--- src/rtl/gf_mixcol_seq.sv ---
// Sequential GF(2^W) MixColumns / InvMixColumns engine for S-AES.
// Four bit-serial MSB-first multiply-accumulators process one column per WIDTH cycles.
module gf_mixcol_seq #(
  parameter int               WIDTH = 4,
  parameter logic [WIDTH-1:0] POLY  = WIDTH'(4'h3),
  parameter int               NCOL  = 2,
  parameter logic [WIDTH-1:0] FWD_A = WIDTH'(1),
  parameter logic [WIDTH-1:0] FWD_B = WIDTH'(4),
  parameter logic [WIDTH-1:0] INV_A = WIDTH'(9),
  parameter logic [WIDTH-1:0] INV_B = WIDTH'(2)
) (
  input  logic                    clk,
  input  logic                    rst,
  input  logic                    in_valid,
  output logic                    in_ready,
  input  logic                    inv,
  input  logic [2*NCOL*WIDTH-1:0] state_in,
  output logic                    out_valid,
  input  logic                    out_ready,
  output logic [2*NCOL*WIDTH-1:0] state_out
);

  localparam int SW = 2 * NCOL * WIDTH;
  localparam int CW = (NCOL > 1) ? $clog2(NCOL) : 1;
  localparam int BW = (WIDTH > 1) ? $clog2(WIDTH) : 1;

  // Handshake: a transfer happens on a rising edge where valid and ready are both high.
  typedef enum logic [1:0] {IDLE, CALC, DONE} fsm_e;

  fsm_e                   fsm_q, fsm_d;
  logic [SW-1:0]          op_q, op_d;
  logic                   inv_q, inv_d;
  logic [CW-1:0]          col_q, col_d;
  logic [BW-1:0]          bit_q, bit_d;
  logic [3:0][WIDTH-1:0]  acc_q, acc_d;
  logic [SW-1:0]          out_q, out_d;

  logic [WIDTH-1:0]       coef_a, coef_b, s0, s1;
  logic [3:0][WIDTH-1:0]  prod;
  logic                   last_bit, last_col;

  function automatic logic [WIDTH-1:0] xtime(input logic [WIDTH-1:0] v);
    xtime = {v[WIDTH-2:0], 1'b0} ^ (v[WIDTH-1] ? POLY : '0);
  endfunction

  always_ff @(posedge clk or posedge rst) begin
    if (rst) begin
      fsm_q <= IDLE;
      op_q  <= '0;
      inv_q <= 1'b0;
      col_q <= '0;
      bit_q <= '0;
      acc_q <= '0;
      out_q <= '0;
    end else begin
      fsm_q <= fsm_d;
      op_q  <= op_d;
      inv_q <= inv_d;
      col_q <= col_d;
      bit_q <= bit_d;
      acc_q <= acc_d;
      out_q <= out_d;
    end
  end

  assign last_bit = (bit_q == '0);
  assign last_col = (col_q == CW'(NCOL - 1));

  always_comb begin
    fsm_d = fsm_q;
    unique case (fsm_q)
      IDLE:    if (in_valid) fsm_d = CALC;
      CALC:    if (last_bit && last_col) fsm_d = DONE;
      DONE:    if (out_ready) fsm_d = IDLE;
      default: fsm_d = IDLE;
    endcase
  end

  always_comb begin
    in_ready  = (fsm_q == IDLE);
    out_valid = (fsm_q == DONE);
    state_out = out_q;
  end

  // Operand select for the active column and one MAC step for all four products.
  always_comb begin
    s0 = '0;
    s1 = '0;
    for (int c = 0; c < NCOL; c++) begin
      if (col_q == CW'(c)) begin
        s0 = op_q[(NCOL-c)*2*WIDTH-1 -: WIDTH];
        s1 = op_q[(NCOL-c)*2*WIDTH-WIDTH-1 -: WIDTH];
      end
    end
    coef_a  = inv_q ? INV_A : FWD_A;
    coef_b  = inv_q ? INV_B : FWD_B;
    prod[0] = xtime(acc_q[0]) ^ (coef_a[bit_q] ? s0 : '0);
    prod[1] = xtime(acc_q[1]) ^ (coef_b[bit_q] ? s1 : '0);
    prod[2] = xtime(acc_q[2]) ^ (coef_b[bit_q] ? s0 : '0);
    prod[3] = xtime(acc_q[3]) ^ (coef_a[bit_q] ? s1 : '0);
  end

  always_comb begin
    op_d  = op_q;
    inv_d = inv_q;
    col_d = col_q;
    bit_d = bit_q;
    acc_d = acc_q;
    out_d = out_q;
    unique case (fsm_q)
      IDLE: begin
        if (in_valid) begin
          op_d  = state_in;
          inv_d = inv;
          col_d = '0;
          bit_d = BW'(WIDTH - 1);
          acc_d = '0;
        end
      end
      CALC: begin
        acc_d = prod;
        bit_d = bit_q - BW'(1);
        if (last_bit) begin
          for (int c = 0; c < NCOL; c++) begin
            if (col_q == CW'(c)) begin
              out_d[(NCOL-c)*2*WIDTH-1 -: 2*WIDTH] = {prod[0] ^ prod[1], prod[2] ^ prod[3]};
            end
          end
          acc_d = '0;
          bit_d = BW'(WIDTH - 1);
          if (!last_col) col_d = col_q + CW'(1);
        end
      end
      default: ;
    endcase
  end

endmodule

--- config.mk ---
export PLATFORM = asap7
export DESIGN_NAME = gf_mixcol_seq
export DESIGN_NICKNAME = d
export VERILOG_FILES = /design/src/rtl/gf_mixcol_seq.sv
export SDC_FILE = /design/constraint.sdc
export NUM_CORES = 1
export LEC_CHECK = 0
export ABC_CLOCK_PERIOD_IN_PS = 240
export BUFFER_PORTS_ARGS = -buffer_cell BUFx4_ASAP7_75t_R
export CORE_ASPECT_RATIO = 0.6
export CORE_UTILIZATION = 37
export CORNER = BC
export DETAILED_ROUTE_END_ITERATION = 8
export HOLD_SLACK_MARGIN = 10.0
export PLACE_DENSITY_LB_ADDON = 0.08
export SYNTH_ARGS = -nofsm -noshare
export SYNTH_HDL_FRONTEND = slang
export SYNTH_SLANG_ARGS = --single-unit
--- constraint.sdc ---
# times in ps, capacitances in fF
create_clock -name clk -period 240 [get_ports clk]
set_input_delay 0 -clock clk [delete_from_list [all_inputs] [get_ports clk]]
set_output_delay 0 -clock clk [all_outputs]
set_load 10 [all_outputs]
== Word level (Yosys, flattened, before mapping) ==
Index checks and enable logic that the tools add are counted.

* Register bits: 54
* Bits of input ports: 21
* Word-level logic and storage cells: 71

* Reductions and logical operators: 10
* Eq/ne operators: 6
* Order comparisons: 1
* Mux-type cells: 30
* Add/subtract/negate cells: 2
* Bitwise gates (word level): 11

{| class="wikitable"
|+ Operator list
! operator !! count
|-
| 2-to-1 mux 16 bit || 2
|-
| case mux 16 bit (2 select lines) || 1
|-
| 2-to-1 mux 4 bit || 7
|-
| bitwise XOR 4 bit || 6
|-
| 2-to-1 mux 2 bit || 9
|-
| bitwise XOR 4 x 2 -> 4 bit || 4
|-
| AND reduction 3 bit || 4
|-
| inequality test 2 bit (second input constant) || 3
|-
| case mux 2 bit (3 select lines) || 1
|-
| 2-to-1 mux 1 bit || 5
|-
| binary-select mux 1 bit (select 2 bit) || 2
|-
| zero test 2 bit || 2
|-
| case mux 2 bit (2 select lines) || 1
|-
| AND reduction 2 bit || 2
|-
| < comparator 2 x 3 -> 1 bit (second input constant) || 1
|-
| 2-to-1 mux 3 bit || 1
|-
| equality test 2 x 1 -> 1 bit (second input constant) || 1
|-
| equality test 2 bit (second input constant) || 1
|-
| inequality test 2 x 1 -> 1 bit (second input constant) || 1
|-
| case mux 1 bit (2 select lines) || 1
|-
| nonzero test 2 bit || 1
|-
| subtractor 2 x 1 -> 2 bit (second input constant) || 1
|-
| adder 1 bit (second input constant) || 1
|-
| logical AND 1 bit || 1
|-
| inverter 1 bit || 1
|}

== Logic depth before layout (Yosys ltp) ==
Gate-level depths: netlist of run 1.

* Word-level depth: 7
* Depth in mapped cells: 7
* Gate-level depth less buffers: 6

== Least setup slack after synthesis of run 1 ==
Ideal clock, no wire load.

* Kind: reg-to-reg
* Start point: reg bit_q[1]
* End point: reg out_q[13] (netlist: state_out[13])
* Stages on the path, launching flop included: 7
* Data arrival time: 189.2 ps
* Slack: 36.2 ps
* Setup time: 14.7 ps
* Period minus slack after synthesis: 203.8 ps
* Cells stage by stage: DFFASRHQNx1 > OR3x1 > AO221x1 > XOR2x2 > XNOR2x1 > XNOR2x1 > OA21x2

* Word-level cells in the longest chain between the ends: 5
* Elaborated cells on any way between the ends: 11
* Classes of those cells: 6 x mux; 3 x bitwise; 2 x reduce/logical

{| class="wikitable"
|+ Ends and longest elaborated chain
! what !! line !! source
|-
| start, declared || 34 || <nowiki>logic [BW-1:0] bit_q, bit_d;</nowiki>
|-
| start signal, assigned || 60 || <nowiki>bit_q <= bit_d;</nowiki>
|-
| binary-select mux 1 bit (select 2 bit) (on tied branches) || 97, 98 ||
|-
| 2-to-1 mux 1 bit (on tied branches) || 97, 98 ||
|-
| 2-to-1 mux 4 bit (on tied branches) || 97, 98 ||
|-
| bitwise XOR 4 bit (on tied branches) || 97, 98 ||
|-
| bitwise XOR 4 bit || 126 || <nowiki>out_d[(NCOL-c)*2*WIDTH-1 -: 2*WIDTH] = {prod[0] ^ prod[1], prod[2] ^ prod[3]};</nowiki>
|-
| end signal, assigned || 62 || <nowiki>out_q <= out_d;</nowiki>
|-
| end, declared || 36 || <nowiki>logic [SW-1:0] out_q, out_d;</nowiki>
|}

Parallel ways exist; a longest one is shown, timed or not. The select of a mux whose other input is x is not followed.
A chain may end at the register's enable or synchronous reset.

== Final worst setup path of run 1 ==
Same ends and word-level chain as after synthesis.

==> results.py, run 1 <==
metrics = {
    "layout": {
        "final_common_cell": "BUFx2",
        "synthToLayoutAreaGrowth_pct": 34.4,
        "diodes": 0,
        "fin_util_pct": 50.7,
        "layout_common_cells": "BUFx2, DFFASRHQNx1, TIEHIx1, BUFx4",
        "drive_gt1_share_pct": 47.2,
        "layout.nets": 454,
        "fill_cells": 590,
    },
    "worst_setup_path": {
        "cp-start-kind": "flip-flop",
        "crit_family": "XOR/XNOR gates",
        "path_class": "flip-flop to flip-flop",
        "slowest_stage": "DFFASRHQNx1",
        "worst-path-buf-inv": 0,
        "crit_path_max_incr_delay_ps": 63,
        "path_cells": "OR3x1 -> AO221x1 -> XOR2x2 -> XNOR2x1 -> XNOR2x1 -> OA21x2",
        "crit_start": "bit_q[1]",
        "cpMostUsedCell": "XNOR2x1",
        "critPathCaptureType": "flip-flop",
        "crit_arrival_ps": 246,
        "worstPathRequired_ps": 272,
        "crit_fanout": 6,
        "worst_r2r_startpoint": "bit_q[1]",
    },
    "cts": {
        "clock-sinks": 54,
        "insertion_delay_ps": 46,
        "cts_root_buffer": "BUFx4",
        "cts_tree": "done",
        "cts_buffers": 5,
        "cts_buffer_depth": 2,
        "ctsHtreeMaxLevel": 2,
        "cts_resized": 0,
        "cts_setup_buffers": 0,
        "cts.reportedPaths.clkPinSlew_ps": 25,
    },
    "sta": {
        "finalMaxSlewViolations": 0,
        "finalSetupViolations": 0,
        "post-route-period-util_pct": 89.4,
        "layout_min_cycle_time_ps": 215,
        "whs_ps": 10.9,
        "rsz0062_at_grt": "false",
        "slew_headroom_pct": 56.3,
        "max_freq_ghz": 4.66,
        "hold_viol_final": 0,
        "skew_ps": 4.38,
        "tns_ps": 0,
        "tightest_slew_ps": 140,
    },
    "logic_synthesis": {
        "yosysUniqueCellTypes": 23,
        "ys_warn_count": 1,
        "syn-instance-count": 264,
        "syn_area_per_cell_um2": 0.158,
        "synth_seq_cells": 54,
        "syn_area_um2": 41.6,
        "ys_seq_area_share_pct": 49.2,
    },
    "die": {
        "die_w_um": 15.7,
        "ios": 39,
        "placementRows": 30,
        "die_h_um": 10.2,
        "core_area_um2": 110,
        "start_util_pct": 37.7,
        "fp.dieArea_um2": 160,
    },
    "detailed_routing": {
        "avgRoutedWirePerCell_um": 1.61,
        "first_iter_violations": 91,
        "ant_nets": 0,
        "via_per_inst": 5.89,
        "routed_wl_um": 794,
        "drc": 0,
        "drtPass1Iterations": 3,
        "vias": 2910,
    },
    "placed_design": {
        "post-dp-hpwl_um": 554,
        "portBuffers": 38,
        "routabilityCongestion": 0.536,
    },
    "global_routing": {
        "grt_overflow_total": 0,
        "grt_pass1_vias": 2756,
        "grt_start_max_net_pins": 55,
        "grt_usage_pct": 6.46,
        "grt_pass1_wl_um": 1290,
    },
    "power_and_ir_drop": {
        "switching_share_pct": 41.3,
        "power_density_mw_per_mm2": 48000,
        "seqPwrFrac_pct": 27.3,
        "peakVddDrop_v": 0.00926,
        "p_clk_share_pct": 7.8,
        "p_sw_w": 0.00111,
        "leakagePower_nw": 29.3,
        "combPwrFrac_pct": 64.9,
        "intPower_w": 0.00157,
    },
    "run_status": {
        "status": "finished clean",
    },
    "job": {
        "max-cap-violations": 0,
    },
    "worst_hold_path": {
        "min-delay-start": "in_valid",
        "hold_class": "primary input to flip-flop",
    },
}
-- per-stage QoR --
stage	setup slack, ps	power (W)	area, um2	std cells
after floorplan	36.2	0.00217	43.9	317
after global placement	31.3	0.00240	49.3	409
after detailed placement	30.4	0.00240	49.3	409
after CTS	26.2	0.00269	55.9	494
after global routing	21.3	0.00277	55.9	494
final	25.4	0.00268	55.9	494
-- synth_stat cells --
master       instances  area (um2)
BUFx2               11       0.802
OR3x1                6       0.525
BUFx4f               1       0.117
NOR2x1               5       0.437
OAI22x1             12        1.75
OR3x2                2       0.204
XNOR2x2              5       0.802
AND3x1               1      0.0875
TIEHIx1              1      0.0437
AO21x1              20        1.75
XOR2x2              11        1.76
DFFASRHQNx1         54        20.5
AOI21x1              1       0.117
INVx2                1      0.0583
NAND2x2              1       0.146
OR2x2                6       0.525
AO221x1              4       0.583
INVx1               23        1.01
BUFx3                1      0.0875
AND2x2              14        1.22
OA21x2              35        3.57
NAND2x1             35        3.06
XNOR2x1             14        2.45
-- logic make-up (layout without fill, tap and decap cells) --
logic type / count (synthesis) / in the layout / share of synthesized area, %
flip-flops: 54 / 54 / 49.2
AND/OR/NAND/NOR: 70 / 70 / 14.9
AO/OA/AOI/OAI: 72 / 72 / 18.7
XOR/XNOR: 30 / 30 / 12.1
buffers and inverters: 37 / 154 / 4.98
other: 1 / 54 / 0.105
-- power groups by stage --
stage / logic [W] / registers (W) / clock network, W
floorplan: 0.00144 / 0.000726 / 0
global placement: 0.00165 / 0.000743 / 0
detailed placement: 0.00166 / 0.000741 / 0
CTS: 0.00175 / 0.000732 / 0.000214
global route: 0.00181 / 0.000743 / 0.000223
finish: 0.00174 / 0.000732 / 0.000210
-- what timing repair did --
item | CTS | global route
hold buffers | 77 | 0
setup endpoints to repair | 0 | 0
endpoints found under the hold margin | 82 | 0
-- worst reg2reg max path, delay by kind of cell (launching register included) --
kind / cells / stage delay, ps
simple gates: 1 / 31
flops: 1 / 63
xor+xnor: 3 / 66
compound gates: 2 / 42
-- worst paths after layout --
check,to,slack (ps),cells past startpoint
hold / removal,col_q,11,6
setup reg to reg,state_out[13],25,6
setup / recovery,state_out[13],25,6
max in group asynchronous,acc_q[13],188,5
min in group asynchronous,fsm_q[1],13,5
hold reg to reg,acc_q[8],40,1
-- registers in the layout (all words and copies together), names as in the netlist --
name	count
acc_q	16
op_q	16
state_out	16
bit_q	2
fsm_q	2
col_q	1
inv_q	1
-- routing by layer --
layer  global-route usage, %  wire, um
M7                         0         0
M5                      1.86        28
M6                         0         0
M4                      2.43        61
M2                      16.1       365
M3                      11.4       339
-- final cells by class --
type | instances | area, um2 | area share, %
clock buffers | 7 | 0.919 | 1.64
multi-input cells | 172 | 19.0 | 34.0
well taps | 60 | 1.75 | 3.13
inverters | 24 | 1.06 | 1.91
tie cells | 54 | 2.36 | 4.23
flip-flops and latches | 54 | 20.5 | 36.6
repair buffers | 122 | 10.2 | 18.3
clock inverters | 1 | 0.0875 | 0.157
(Power assumes the default switching activity.)
==> run 2, diff against run 1 <==
--- a/config.mk
+++ b/config.mk
@@ -13,6 +13,7 @@
 export DETAILED_ROUTE_END_ITERATION = 8
 export HOLD_SLACK_MARGIN = 10.0
 export PLACE_DENSITY_LB_ADDON = 0.08
+export REMOVE_ABC_BUFFERS = 1
 export SYNTH_ARGS = -nofsm -noshare
 export SYNTH_HDL_FRONTEND = slang
 export SYNTH_SLANG_ARGS = --single-unit
==> run 2 against run 1 <==
Compared with the run above: sequential cell count unchanged; sequential share of layout area up 0.17 points; combinational power about the same; die area unchanged; sequential power about the same; highest routed layer unchanged.
==> results.py, run 2 (synthesis gave the netlist of run 1 again) <==
metrics = {
    "sta": {
        "finalMaxSlewViolations": 0,
        "slew_headroom_pct": 56.9,
        "hold_viol_final": 0,
        "finalSetupViolations": 0,
        "max_freq_ghz": 4.66,
        "rsz0062_at_grt": "false",
        "post-route-period-util_pct": 89.4,
        "skew_ps": 2.42,
        "tns_ps": 0,
        "whs_ps": 14.0,
        "layout_min_cycle_time_ps": 215,
        "tightest_slew_ps": 138,
    },
    "global_routing": {
        "grt_pass1_wl_um": 1310,
        "grt_usage_pct": 6.52,
        "grt_pass1_vias": 2846,
        "grt_overflow_total": 0,
        "grt_start_max_net_pins": 55,
    },
    "cts": {
        "cts_tree": "done",
        "cts_root_buffer": "BUFx4",
        "clock-sinks": 54,
        "insertion_delay_ps": 44,
        "cts_resized": 0,
        "ctsHtreeMaxLevel": 2,
        "cts_buffer_depth": 2,
        "cts_buffers": 5,
        "hold_buffers": 77,
        "cts_setup_buffers": 0,
        "cts.reportedPaths.clkPinSlew_ps": 21,
    },
    "worst_setup_path": {
        "crit_fanout": 6,
        "critPathCaptureType": "flip-flop",
        "worstPathRequired_ps": 271,
        "cp-start-kind": "flip-flop",
        "path_class": "flip-flop to flip-flop",
        "crit_arrival_ps": 246,
    },
    "die": {
        "fp.dieArea_um2": 160,
        "die_w_um": 15.7,
        "die_h_um": 10.2,
        "start_util_pct": 37.7,
        "ios": 39,
        "placementRows": 30,
        "core_area_um2": 110,
    },
    "detailed_routing": {
        "ant_nets": 0,
        "avgRoutedWirePerCell_um": 1.63,
        "first_iter_violations": 47,
        "routed_wl_um": 805,
        "drtPass1Iterations": 4,
        "vias": 2912,
        "drc": 0,
        "via_per_inst": 5.89,
    },
    "power_and_ir_drop": {
        "total_power_w": 0.00264,
        "peakVddDrop_v": 0.00822,
        "power_density_mw_per_mm2": 47500,
        "leakagePower_nw": 29.1,
    },
    "layout": {
        "drive_gt1_share_pct": 47.2,
        "synthToLayoutAreaGrowth_pct": 33.7,
        "diodes": 0,
        "fin_util_pct": 50.4,
        "layout_common_cells": "BUFx2, DFFASRHQNx1, TIEHIx1, BUFx4",
        "layout.nets": 455,
        "final_common_cell": "BUFx2",
    },
    "run_status": {
        "status": "finished clean",
    },
    "placed_design": {
        "portBuffers": 38,
        "routabilityCongestion": 0.560,
        "post-dp-hpwl_um": 566,
    },
    "job": {
        "max-cap-violations": 0,
    },
    "worst_hold_path": {
        "hold_class": "primary input to asynchronous set/reset pin",
    },
}
## run 2: stage by stage
| stage | std cells | setup slack [ps] | area [um2] |
|---|---|---|---|
| after floorplan | 304 | 19.8 | 42.9 |
| after global placement | 410 | 30.0 | 49.3 |
| after detailed placement | 410 | 29.2 | 49.3 |
| after CTS | 494 | 25.3 | 55.6 |
| after global routing | 494 | 20.5 | 55.6 |
| final | 494 | 25.4 | 55.6 |
## run 2: per-layer routing
metal | GRT usage [%] | up-vias | wire [um]
M7 | 0 | - | 0
M6 | 0 | 0 | 0
M5 | 2.16 | 0 | 30
M4 | 2.14 | 30 | 51
M3 | 11.6 | 101 | 341
M2 | 16.1 | 1661 | 381
M1 | - | 1120 | -
## run 2: critical path: stages (launching register included)
cell	delay, ps
DFFASRHQNx1	62
OR3x1	31
AO221x1	25
XOR2x2	29
XNOR2x1	18
XNOR2x1	19
OA21x2	18
## run 2: power breakdown
part	switching, W	internal [W]
combinational	0.000848	0.000899
sequential	0.000151	0.000581
clock	0.000103	0.0000612
total	0.00110	0.00154
## run 2: area by class of cell
cell class | count | area [um2]
sequential | 54 | 20.5
tap | 60 | 1.75
inverter | 24 | 1.06
fill | 580 | 54.6
clock buffer | 7 | 0.656
timing repair buffer | 123 | 10.3
multi-input combinational | 172 | 19.0
tie | 54 | 2.36
## run 2: worst paths after layout
| check | from | endpoint | slack [ps] | cells after the start |
|---|---|---|---|---|
| max | bit_q[1] | state_out[13] | 25 | 6 |
| min | rst | op_q[2] | 14 | 5 |
| max reg2reg | bit_q[1] | state_out[13] | 25 | 6 |
| min reg2reg | acc_q[9] | acc_q[9] | 40 | 1 |
| max in group asynchronous | rst | acc_q[4] | 188 | 5 |
| min in group clk | in_valid | col_q | 15 | 6 |
